`src/rtl/sdf_delay_feedback_pkg.sv`:
```
// Shared FFT stage definitions: sample-pair type, SDF phase encoding and a
// constant clog2 helper used by the butterfly and the stage controllers.
package sdf_delay_feedback_pkg;

  localparam int unsigned BIT_W = 16;
  localparam int unsigned TW_W  = 8;

  typedef struct packed {
    logic signed [BIT_W-1:0] re;
    logic signed [BIT_W-1:0] im;
  } sample_t;

  // Phase A fills the delay line, phase B pairs head with the current sample.
  typedef enum logic {
    PH_A = 1'b0,
    PH_B = 1'b1
  } phase_e;

  function automatic int unsigned clog2(input int unsigned value);
    int unsigned result;
    int unsigned v;
    result = 0;
    v = (value > 0) ? value - 1 : 0;
    while (v > 0) begin
      result = result + 1;
      v = v >> 1;
    end
    return result;
  endfunction

endpackage

```
`src/rtl/sdf_delay_feedback_delay_line.sv`:
```
// Enabled shift register of DEPTH words; head is the oldest stored word.
// Storage is intentionally not reset; consumers mask stale contents.
module sdf_delay_line #(
  parameter int unsigned DEPTH = 8,
  parameter int unsigned WIDTH = 32
) (
  input  logic             clk,
  input  logic             en,
  input  logic [WIDTH-1:0] din,
  output logic [WIDTH-1:0] head
);

  logic [WIDTH-1:0] mem [DEPTH];

  always_ff @(posedge clk) begin
    if (en) begin
      for (int unsigned i = 0; i < DEPTH - 1; i++) begin
        mem[i] <= mem[i+1];
      end
      mem[DEPTH-1] <= din;
    end
  end

  assign head = mem[0];

endmodule

```
`src/rtl/sdf_delay_feedback.sv`:
```
// Single-path delay-feedback controller for one DIF FFT stage: buffers the
// first half block, feeds the external butterfly, serialises sums then diffs.
module sdf_delay_feedback
  import sdf_delay_feedback_pkg::*;
#(
  parameter int unsigned bit_width = BIT_W,
  parameter int unsigned DELAY     = 8,
  parameter int unsigned TW_STRIDE = 1,
  parameter int unsigned TW_AW     = TW_W
) (
  input  logic                        clk,
  input  logic                        rst_n,
  input  logic                        in_valid,
  input  logic                        flush,
  input  logic signed [bit_width-1:0] Re_in,
  input  logic signed [bit_width-1:0] Im_in,
  output logic signed [bit_width-1:0] bf_Re_i1,
  output logic signed [bit_width-1:0] bf_Im_i1,
  output logic signed [bit_width-1:0] bf_Re_i2,
  output logic signed [bit_width-1:0] bf_Im_i2,
  input  logic signed [bit_width-1:0] bf_Re_o1,
  input  logic signed [bit_width-1:0] bf_Im_o1,
  input  logic signed [bit_width-1:0] bf_Re_o2,
  input  logic signed [bit_width-1:0] bf_Im_o2,
  output logic        [TW_AW-1:0]     tw_addr,
  output logic                        out_valid,
  output logic signed [bit_width-1:0] Re_out,
  output logic signed [bit_width-1:0] Im_out
);

  localparam int unsigned CNT_W = clog2(2 * DELAY);
  localparam int unsigned IDX_W = clog2(DELAY);
  localparam int unsigned SMP_W = 2 * bit_width;

  logic [CNT_W-1:0]            cnt;
  logic [CNT_W-1:0]            cnt_next;
  logic                        primed;
  logic                        primed_next;
  logic                        adv;
  phase_e                      phase;
  logic signed [bit_width-1:0] smp_re;
  logic signed [bit_width-1:0] smp_im;
  logic signed [bit_width-1:0] head_re;
  logic signed [bit_width-1:0] head_im;
  logic signed [bit_width-1:0] mux_re;
  logic signed [bit_width-1:0] mux_im;
  logic [SMP_W-1:0]            dl_din;
  logic [SMP_W-1:0]            dl_head;
  logic [31:0]                 tw_prod;

  // Flush advances the pipeline with a zero sample; a real sample wins.
  always_comb begin : next_state
    adv         = in_valid | flush;
    phase       = phase_e'(cnt[CNT_W-1]);
    smp_re      = in_valid ? Re_in : '0;
    smp_im      = in_valid ? Im_in : '0;
    cnt_next    = cnt;
    primed_next = primed;
    if (adv) begin
      cnt_next = CNT_W'(cnt + 1'b1);
      if (phase == PH_B) begin
        primed_next = 1'b1;
      end
    end
  end

  always_comb begin : datapath
    head_re  = dl_head[SMP_W-1 -: bit_width];
    head_im  = dl_head[bit_width-1:0];
    bf_Re_i1 = head_re;
    bf_Im_i1 = head_im;
    bf_Re_i2 = smp_re;
    bf_Im_i2 = smp_im;
    tw_prod  = 32'(cnt[IDX_W-1:0]) * 32'(TW_STRIDE);
    dl_din   = {smp_re, smp_im};
    mux_re   = head_re;
    mux_im   = head_im;
    tw_addr  = '0;
    // Phase B recirculates the twiddled difference and emits the sum.
    if (phase == PH_B) begin
      dl_din  = {bf_Re_o2, bf_Im_o2};
      mux_re  = bf_Re_o1;
      mux_im  = bf_Im_o1;
      tw_addr = TW_AW'(tw_prod);
    end
  end

  always_ff @(posedge clk or negedge rst_n) begin : state_reg
    if (!rst_n) begin
      cnt       <= '0;
      primed    <= 1'b0;
      out_valid <= 1'b0;
      Re_out    <= '0;
      Im_out    <= '0;
    end else begin
      cnt    <= cnt_next;
      primed <= primed_next;
      if (adv) begin
        Re_out    <= mux_re;
        Im_out    <= mux_im;
        out_valid <= primed_next;
      end else begin
        out_valid <= 1'b0;
      end
    end
  end

  sdf_delay_line #(
    .DEPTH (DELAY),
    .WIDTH (SMP_W)
  ) u_delay_line (
    .clk  (clk),
    .en   (adv),
    .din  (dl_din),
    .head (dl_head)
  );

endmodule

```
`config.mk`:
```
export PLATFORM = ihp-sg13g2
export DESIGN_NAME = sdf_delay_feedback
export DESIGN_NICKNAME = d
export VERILOG_FILES = /design/src/rtl/sdf_delay_feedback_pkg.sv /design/src/rtl/sdf_delay_feedback_delay_line.sv /design/src/rtl/sdf_delay_feedback.sv
export SDC_FILE = /design/constraint.sdc
export NUM_CORES = 1
export LEC_CHECK = 0
export ABC_CLOCK_PERIOD_IN_PS = 1100
export BUFFER_PORTS_ARGS = -buffer_cell sg13g2_buf_2
export CAP_MARGIN = 40
export CORE_ASPECT_RATIO = 0.5
export CORE_UTILIZATION = 30
export DETAILED_ROUTE_END_ITERATION = 10
export GPL_TIMING_DRIVEN = 0
export PLACE_DENSITY = 0.48
export SKIP_LAST_GASP = 1
export SLEW_MARGIN = 20
export SYNTH_ARGS = -nofsm -noshare
export SYNTH_HDL_FRONTEND = slang
export SYNTH_SLANG_ARGS = --single-unit
export TNS_END_PERCENT = 5
```
`constraint.sdc`:
```
create_clock -name clk -period 1.1 [get_ports clk]
set_input_delay 0.22 -clock clk [delete_from_list [all_inputs] [get_ports clk]]
set_output_delay 0.22 -clock clk [all_outputs]
set_load 0.1 [all_outputs]
```
==> flow_summary.rst, run 1 <==
.. list-table::
   :header-rows: 1

   * - Metric
     - Value
   * - Status
     - complete, but fails checks
   * - Violated checks
     - setup timing
   * - Startpoint-to-endpoint class of the critical path
     - input pin to register
   * - Count of buffering cells on the critical path with inverters included
     - 7
   * - Max-fanout violation count
     - 0
   * - Cell type of the slowest stage on the worst timing path
     - sg13g2_mux2_1
   * - Synth Warn #
     - 1
   * - Average footprint of a synthesized cell
     - 25.03 um2
   * - Fin Clk Skew
     - between 0.008 and 0.009 ns
   * - CP Cell Sequence
     - buf_8, or2_2, buf_16, buf_4, buf_16, buf_4, buf_16, buf_2, mux2_1
   * - Count of buffers from port buffering
     - roughly 200
   * - Maximum operating frequency
     - 870.8 MHz
   * - I/O pin count
     - slightly above 200
   * - Highest layer used for signal routing
     - Metal5
   * - Final nets
     - ~1,600
   * - Commonest non-fill, non-tap cell in the layout
     - sg13g2_dfrbpq_1
   * - Reg2reg setup slack
     - around 0.06 ns
   * - First-iteration detailed-routing DRC count
     - approximately 220
   * - Count of maximum capacitance violations
     - 0
   * - Total Wirelength
     - between 40 and 50 mm
   * - Unrepaired setup endpoints after global routing
     - yes
   * - Finish-stage setup viols
     - 17
   * - Dominant cell type by count on the critical path
     - sg13g2_buf_16
   * - Reg2Reg Depth
     - 7
   * - Area added between synthesis and finish
     - 30.44%
   * - Top cells by area, synth
     - sg13g2_dfrbpq_1 65%, sg13g2_mux2_1 18%, sg13g2_buf_8 2.9%
   * - Destination of the critical timing path
     - u_delay_line.mem[0][124]$_DFFE_PP_
   * - Number of fill cells in the layout
     - roughly 4,400
   * - Via count normalized by instance count
     - roughly 5
   * - CP max FO
     - 8
   * - Peak supply drop
     - ~0.015 V
   * - Min Clock Period, post-route
     - 1.148 ns
   * - Detailed placer's ending HPWL
     - ~36 mm
   * - Worst setup startpoint
     - in_valid
   * - WHS
     - roughly 0.12 ns
   * - TritonRoute pass-1 iters
     - 4
   * - Metal4 routed wirelength
     - approximately 190 um
   * - Number of buffers created by CTS
     - 46
   * - Hold WC Path Type
     - input pin to register
   * - Number of clock sinks
     - 294
   * - Post-CTS clock slew at the launch and capture registers of the worst setup and hold paths
     - roughly 0.020 ns
   * - Register bit total from synthesis
     - ~300
   * - Number of nets still failing antenna checks after routing
     - 0
   * - Combinational family with the most area after synthesis
     - multiplexers
   * - Critical Path Stages
     - 9
   * - Final worst-path setup slack
     - -0.04834 ns
   * - Pwr per Cell Area
     - approximately 1500 nW/um2
   * - Total vias in the final route
     - approximately 7,300
   * - CTS H-Tree Depth
     - 3
   * - Via count of the first global-routing pass
     - between 8,000 and 9,000
   * - Pins over their slew limit
     - 0
   * - Wire length per cell
     - 30.45 um
   * - Initial core utilization
     - 0.3052
   * - Final instance area
     - about 29,000 um2
   * - Core outline area
     - 72,580 um2
   * - WP data required
     - ~1.3 ns
   * - Sequential cell area fraction in the yosys report
     - 0.6502
   * - Master cell of the clock root buffer
     - sg13g2_buf_16
   * - Fraction of synthesized area in multiplexers
     - 0.1835
   * - Final std cells w/o fill
     - ~1,500
   * - Inst Count DP
     - 1,401
   * - Number of distinct standard cells referenced by the synthesized netlist
     - 22
   * - Peak per-stage delay on the critical path
     - about 0.18 ns
   * - Routability Congestion
     - between 0.4 and 0.5
   * - Worst max-slew margin expressed relative to the limit
     - 0.8694
   * - Most used cells in the layout excluding fill and tap cells
     - 293 x sg13g2_dfrbpq_1, 256 x sg13g2_tiehi, 224 x sg13g2_mux2_1
   * - Layout cell share with drive strength beyond 1
     - 0.2323
   * - FF+latch area
     - 14,400 um2
   * - Arrival time worst endpoint
     - around 1.3 ns
   * - Floorplan die width
     - about 420 um
   * - Number of inserted diodes
     - 0
   * - Simple-gate area share of the yosys netlist
     - 0.04096
   * - Metal2 routed wirelength after detailed routing
     - ~25 mm
   * - Final routed DRC violation total
     - 0
   * - Maximum buffer depth of the clock tree
     - 3
   * - Critical Path End Type
     - register
   * - XOR/XNOR Fraction of Synth Area
     - 0.002621
   * - Total die area
     - approximately 95,000 um2
   * - Reg2Reg Capture Point
     - Re_out[6]$_DFFE_PN0P_
   * - Final global-route overflow total
     - 0
   * - CTS tree
     - done
   * - Maximum number of pins on one net before global-route repair
     - 11
   * - Post-route fraction of the period consumed by the critical path
     - 1.044
   * - Family of cells with the greatest summed delay on the critical path
     - buffers and inverters
   * - First-pass GRT wire length
     - 64.59 mm
   * - Tap cells
     - 0
   * - Final hold violation count
     - 0
   * - Multi-input combinational cell area
     - 6258 um2
   * - Detail Route Metal3 WL
     - 19.22 mm
   * - Cell taking the most area after synthesis
     - sg13g2_dfrbpq_1
   * - Clock network latency to the later pin of the worst-skew pair
     - 0.27 ns
   * - Global Route Usage Sum
     - 0.06066
   * - Fraction of the mapped netlist area in compound gates
     - 0.05540
   * - Post-Syn Area
     - roughly 22,000 um2
   * - Leakage power figure
     - slightly below 3000 nW
   * - Initial antenna violation count
     - 0
   * - Measured slew at the worst slew-check pin
     - roughly 0.33 ns
   * - Cell Rows
     - 50
   * - Syn Inst Count
     - about 890
   * - Cell area reported after detailed placement
     - 26,260 um2
   * - Chip Height
     - 227.1 um
   * - Share of the synthesized area in the top cell type
     - 0.6502
   * - Startpoint kind of the worst setup timing path
     - input pin
   * - Reg2Reg Launch Point
     - cnt[3]$_DFFE_PN0P_
-- worst min-delay path by stage --
stage                           start                                 end  depth (start not counted)
3_5_place_dp   Re_out[14]$_DFFE_PN0P_              Re_out[14]$_DFFE_PN0P_                          2
4_1_cts                  bf_Re_o2[11]  u_delay_line.mem[1][123]$_DFFE_PP_                          3
2_1_floorplan        primed$_DFF_PN0_                    primed$_DFF_PN0_                          2
3_3_place_gp         primed$_DFF_PN0_                    primed$_DFF_PN0_                          2
5_1_grt                  bf_Im_o2[12]  u_delay_line.mem[1][108]$_DFFE_PP_                          3
6_report                 bf_Re_o2[11]  u_delay_line.mem[1][123]$_DFFE_PP_                          3
-- per-stage QoR --
stage	utilization	TNS [ns]	power, mW	setup slack (ns)
6_report	0.3981	-0.4131	42.95	-0.04834
3_3_place_gp	0.3559	-0.09437	32.83	-0.03229
5_1_grt	0.3981	-2.872	44.71	-0.07664
3_5_place_dp	0.3618	-159.39	33.24	-1.006
4_1_cts	0.3969	-4.570	43.38	-0.09257
2_1_floorplan	-	0	30.23	0.02077
-- final cells by class --
| class | count | share of cell area |
|---|---|---|
| clock buffers | 49 | 0.07692 |
| tie cells | 261 | 0.06556 |
| repair buffers | 261 | 0.08885 |
| clock inverters | 1 | 0.0002512 |
| inverters | 34 | 0.006468 |
| flip-flops and latches | 294 | 0.4985 |
| plain buffers | 92 | 0.04684 |
| multi-input cells | 463 | 0.2166 |
-- registers in the layout, summed over array words and instances (netlist names) --
| name | cells |
|---|---|
| Re_out | 16 |
| out_valid | 1 |
| primed | 1 |
| Im_out | 16 |
| u_delay_line.mem | 256 |
| cnt | 4 |
-- worst register-to-register path, stage delays in order (launching register included) --
cell,delay (ns)
sg13g2_dfrbpq_2,0.20
sg13g2_buf_8,0.08
sg13g2_buf_4,0.14
sg13g2_buf_2,0.13
sg13g2_buf_2,0.14
sg13g2_and2_1,0.11
sg13g2_a21oi_1,0.04
sg13g2_o21ai_1,0.08
-- logic make-up (layout without fill, tap and decap cells) --
group | after synthesis | count (layout)
flip-flops | 294 | 294
other | 2 | 261
buffers and inverters | 126 | 437
XOR/XNOR | 4 | 4
multiplexers | 224 | 224
AO/OA/AOI/OAI | 129 | 129
AND/OR/NAND/NOR | 106 | 106
-- per-layer routing --
layer	vias to the layer above	GRT usage
Metal1	4147	-
Metal2	3124	0.1475
Metal3	47	0.09997
Metal4	2	0
Metal5	-	0
-- synthesized netlist by cell type --
library cell     instances
sg13g2_a21oi_1          33
sg13g2_nand2_1          34
sg13g2_or2_2             1
sg13g2_inv_1            33
sg13g2_nor2_2            1
sg13g2_dfrbpq_1        294
sg13g2_buf_16            3
sg13g2_nand4_1           1
sg13g2_nand3_1           1
sg13g2_and2_1           67
sg13g2_o21ai_1          64
sg13g2_mux2_1          224
sg13g2_nand2_2           1
sg13g2_buf_4             6
sg13g2_buf_8            27
sg13g2_tielo             1
sg13g2_a22oi_1          32
sg13g2_buf_2            13
sg13g2_inv_2             1
sg13g2_xnor2_1           4
sg13g2_buf_1            43
sg13g2_tiehi             1
-- power breakdown --
| group | internal [mW] | switching, mW | total, mW |
|---|---|---|---|
| Sequential | 21.0 | 1.81 | 22.8 |
| Combinational | 3.88 | 6.57 | 10.5 |
| Clock | 6.48 | 3.19 | 9.68 |
| Total | 31.4 | 11.6 | 42.9 |
-- what timing repair did --
| item | CTS | global route |
|---|---|---|
| setup buffers | 4 | 0 |
| gates cloned | 0 | 0 |
| endpoints found under the setup margin | 251 | 132 |
| hold buffers | 0 | 0 |
| resized for setup | 53 | 31 |
Power figures use the tool's default switching activity.
==> run 2, diff against run 1 <==
--- a/config.mk
+++ b/config.mk
@@ -5,14 +5,15 @@
 export SDC_FILE = /design/constraint.sdc
 export NUM_CORES = 1
 export LEC_CHECK = 0
-export ABC_CLOCK_PERIOD_IN_PS = 1100
+export ABC_CLOCK_PERIOD_IN_PS = 1000
 export BUFFER_PORTS_ARGS = -buffer_cell sg13g2_buf_2
 export CAP_MARGIN = 40
 export CORE_ASPECT_RATIO = 0.5
 export CORE_UTILIZATION = 30
+export CTS_BUF_LIST = sg13g2_buf_16
 export DETAILED_ROUTE_END_ITERATION = 10
 export GPL_TIMING_DRIVEN = 0
-export PLACE_DENSITY = 0.48
+export PLACE_DENSITY = 0.5
 export SKIP_LAST_GASP = 1
 export SLEW_MARGIN = 20
 export SYNTH_ARGS = -nofsm -noshare
==> constraint.sdc (replaced) <==
create_clock -name clk -period 1 [get_ports clk]
set_input_delay 0.2 -clock clk [delete_from_list [all_inputs] [get_ports clk]]
set_output_delay 0.2 -clock clk [all_outputs]
set_load 0.1 [all_outputs]
==> flow_summary.rst, run 2 (synthesis gave the netlist of run 1 again) <==
.. list-table::
   :header-rows: 1

   * - Metric
     - Value
   * - Family of cells with the greatest summed delay on the critical path
     - buffers and inverters
   * - Finish-stage setup viols
     - 80 (+63)
   * - Final global-route overflow total
     - 0 (unchanged)
   * - Count of buffering cells on the critical path with inverters included
     - 7 (unchanged)
   * - Leakage power figure
     - 2946 nW (+0.13%)
   * - Cell Rows
     - 50 (unchanged)
   * - Fin Clk Skew
     - 0.004901 ns (-0.003281 ns)
   * - Initial antenna violation count
     - 0 (unchanged)
   * - WP data required
     - 1.13 ns (-0.12 ns)
   * - Global Route Usage Sum
     - 0.05999 (-0.0006698)
   * - Post-route fraction of the period consumed by the critical path
     - 1.084
   * - Number of fill cells in the layout
     - 4,318 (-0.99%)
   * - CP max FO
     - 8 (unchanged)
   * - First-pass GRT wire length
     - 64.71 mm (+0.18%)
   * - Hold WC Path Type
     - input pin to register
   * - Worst max-slew margin expressed relative to the limit
     - 0.8750 (+0.005532)
   * - Total die area
     - 95,240 um2 (unchanged)
   * - Max-fanout violation count
     - 0 (unchanged)
   * - Number of cells traversed by the worst hold path
     - 3 (unchanged)
   * - Top reg by flops
     - u_delay_line.mem
   * - Total vias in the final route
     - 7,414 (+1.3%)
   * - Critical Path End Type
     - register
   * - Layout cell share with drive strength beyond 1
     - 0.2315 (-0.0008464)
   * - TritonRoute pass-1 iters
     - 4 (unchanged)
   * - Reg2Reg Launch Point
     - cnt[3]$_DFFE_PN0P_
   * - Inst Count DP
     - 1,400 (-0.071%)
   * - Via count of the first global-routing pass
     - 8,104 (+0.97%)
   * - Tap cells
     - 0 (unchanged)
   * - Startpoint-to-endpoint class of the critical path
     - input pin to register
   * - Violated checks
     - setup timing
   * - Via count normalized by instance count
     - 5.092 (+1.2%)
   * - Post-CTS clock slew at the launch and capture registers of the worst setup and hold paths
     - 0.02 ns (about the same)
   * - Flip-flop count of the largest register, all copies and words added
     - 256 (unchanged)
   * - Unrepaired setup endpoints after global routing
     - yes
   * - Reg2reg setup slack
     - -0.05 ns (-0.11 ns)
   * - Final hold violation count
     - 0 (unchanged)
   * - Count of maximum capacitance violations
     - 0 (unchanged)
   * - Leading registers by flop count
     - u_delay_line.mem: 256 flops, Im_out: 16 flops, Re_out: 16 flops
   * - Final routed DRC violation total
     - 0 (unchanged)
   * - Initial core utilization
     - 0.3052 (unchanged)
   * - Commonest non-fill, non-tap cell in the layout
     - sg13g2_dfrbpq_1
   * - Worst-case hold path end point
     - u_delay_line.mem[1][118]$_DFFE_PP_
   * - Maximum number of pins on one net before global-route repair
     - 11 (unchanged)
   * - Final std cells w/o fill
     - 1,456 (+0.069%)
   * - Total Wirelength
     - 44.04 mm (-0.59%)
   * - CP Cell Sequence
     - buf_8, nor2_2, buf_8, buf_4, buf_8, buf_4, buf_4, buf_1, nand2_1, o21ai_1
   * - Reg2Reg Capture Point
     - u_delay_line.mem[1][122]$_DFFE_PP_
   * - Pins over their slew limit
     - 0 (unchanged)
   * - Worst hold path startpoint
     - bf_Re_o2[6]
   * - Min Clock Period, post-route
     - between 1 and 1.5 ns
   * - Number of buffers created by CTS
     - 46 (unchanged)
   * - Pwr per Cell Area
     - 1632 nW/um2 (+9.8%)
   * - Count of buffers from port buffering
     - 198 (unchanged)
   * - Measured slew at the worst slew-check pin
     - 0.3135 ns (-0.01387 ns)
   * - Arrival time worst endpoint
     - 1.22 ns (-0.08 ns)
   * - Overall power consumption
     - 47.26 mW (+10%)
   * - Area added between synthesis and finish
     - 30.77%
   * - CTS H-Tree Depth
     - 3 (unchanged)
   * - First-iteration detailed-routing DRC count
     - 283 (+27%)
   * - Maximum buffer depth of the clock tree
     - 3 (unchanged)
   * - Maximum operating frequency
     - approximately 920 MHz
   * - I/O pin count
     - 205 (unchanged)
   * - Clock network latency to the later pin of the worst-skew pair
     - 0.26 ns (about the same)
   * - Post-layout utilization of the core
     - 0.3992 (+0.001025)
   * - Most used cells in the layout excluding fill and tap cells
     - 293 x sg13g2_dfrbpq_1, 256 x sg13g2_tiehi, 224 x sg13g2_mux2_1
   * - Reg2Reg Depth
     - 7 (unchanged)
   * - Peak per-stage delay on the critical path
     - 0.16 ns (-0.02 ns)
   * - Number of inserted diodes
     - 0 (unchanged)
   * - Status
     - complete, but fails checks
   * - Final worst-path setup slack
     - -0.08408 ns (-0.03574 ns)
   * - Cell type of the slowest stage on the worst timing path
     - sg13g2_buf_1
   * - Final nets
     - 1,554 (+0.064%)
   * - Number of clock sinks
     - 294 (unchanged)
   * - Routability Congestion
     - 0.4683 (-2.4%)
   * - Number of nets still failing antenna checks after routing
     - 0 (unchanged)
   * - Peak supply drop
     - 0.03500 V (+130%)
   * - Wire length per cell
     - 30.25 um (-0.66%)
   * - Master cell of the clock root buffer
     - sg13g2_buf_16
   * - Chip Height
     - 227.1 um (unchanged)
   * - CTS tree
     - done
   * - Detailed placer's ending HPWL
     - 35.62 mm (-0.44%)
   * - Startpoint kind of the worst setup timing path
     - input pin
   * - Core outline area
     - 72,580 um2 (unchanged)
   * - Floorplan die width
     - 419.3 um (unchanged)
-- run 2: cell types whose count changed in the layout (fill, tap and decap cells not counted) --
cell,change
sg13g2_buf_4,-6
sg13g2_buf_8,+7
sg13g2_buf_1,+3
sg13g2_and2_2,+1
sg13g2_and2_1,-1
sg13g2_buf_2,-3
-- run 2: cell type report --
cell class	instances	area, um2	area share
clock inverters	1	7.258	0.0002505
flip-flops and latches	294	14400	0.4972
repair buffers	262	2627	0.09069
clock buffers	49	2223	0.07673
multi-input cells	463	6260	0.2161
tie cells	261	1894	0.06539
plain buffers	92	1366	0.04716
inverters	34	186.9	0.006451
-- run 2: what timing repair did --
action,4_1_cts,5_1_grt
resized for setup,66,25
setup buffers,6,0
endpoints found under the setup margin,285,200
hold buffers,0,0
-- run 2: where the power goes --
group          total, mW  switching [mW]  internal, mW
clock               10.6            3.48          7.13
combinational       11.5            7.22          4.33
sequential          25.1            1.99          23.1
total               47.3            12.7          34.6
-- run 2: worst register-to-register path, stage delays in order, from the launching register on --
cell	delay, ns
sg13g2_dfrbpq_2	0.19
sg13g2_buf_8	0.08
sg13g2_buf_2	0.11
sg13g2_nand2_2	0.06
sg13g2_buf_8	0.10
sg13g2_buf_8	0.08
sg13g2_buf_1	0.16
sg13g2_o21ai_1	0.12
-- run 2: layer usage --
layer	wire, um	GRT usage	up-vias
Metal5	0	0	-
Metal4	881	0	0
Metal3	18710	0.09536	68
Metal2	24450	0.1503	3191
Metal1	-	-	4155
-- run 2: worst max path at each step --
| stage | cells after the start | endpoint | start | slack (ns) |
|---|---|---|---|---|
| after global placement | 4 | tw_addr[2] | cnt[3]$_DFFE_PN0P_ | -0.12 |
| final | 10 | Im_out[6]$_DFFE_PN0P_ | in_valid | -0.08 |
| after floorplan | 5 | u_delay_line.mem[1][107]$_DFFE_PP_ | in_valid | -0.06 |
| after detailed placement | 9 | u_delay_line.mem[0][122]$_DFFE_PP_ | in_valid | -1.09 |
| after global routing | 5 | tw_addr[1] | cnt[3]$_DFFE_PN0P_ | -0.17 |
| after CTS | 6 | tw_addr[0] | cnt[3]$_DFFE_PN0P_ | -0.18 |
-- run 2: metrics by stage --
| stage | setup slack (ns) | setup TNS (ns) | cell area [um2] | hold slack (ns) |
|---|---|---|---|---|
| after floorplan | -0.05914 | -1.715 | 24030 | 0.2605 |
| after global placement | -0.1198 | -1.859 | 25830 | 0.2723 |
| after detailed placement | -1.086 | -185.53 | 26250 | 0.2749 |
| after CTS | -0.1777 | -8.228 | 28870 | 0.05764 |
| after global routing | -0.1663 | -10.45 | 28970 | 0.05925 |
| final | -0.08408 | -2.911 | 28970 | 0.1115 |
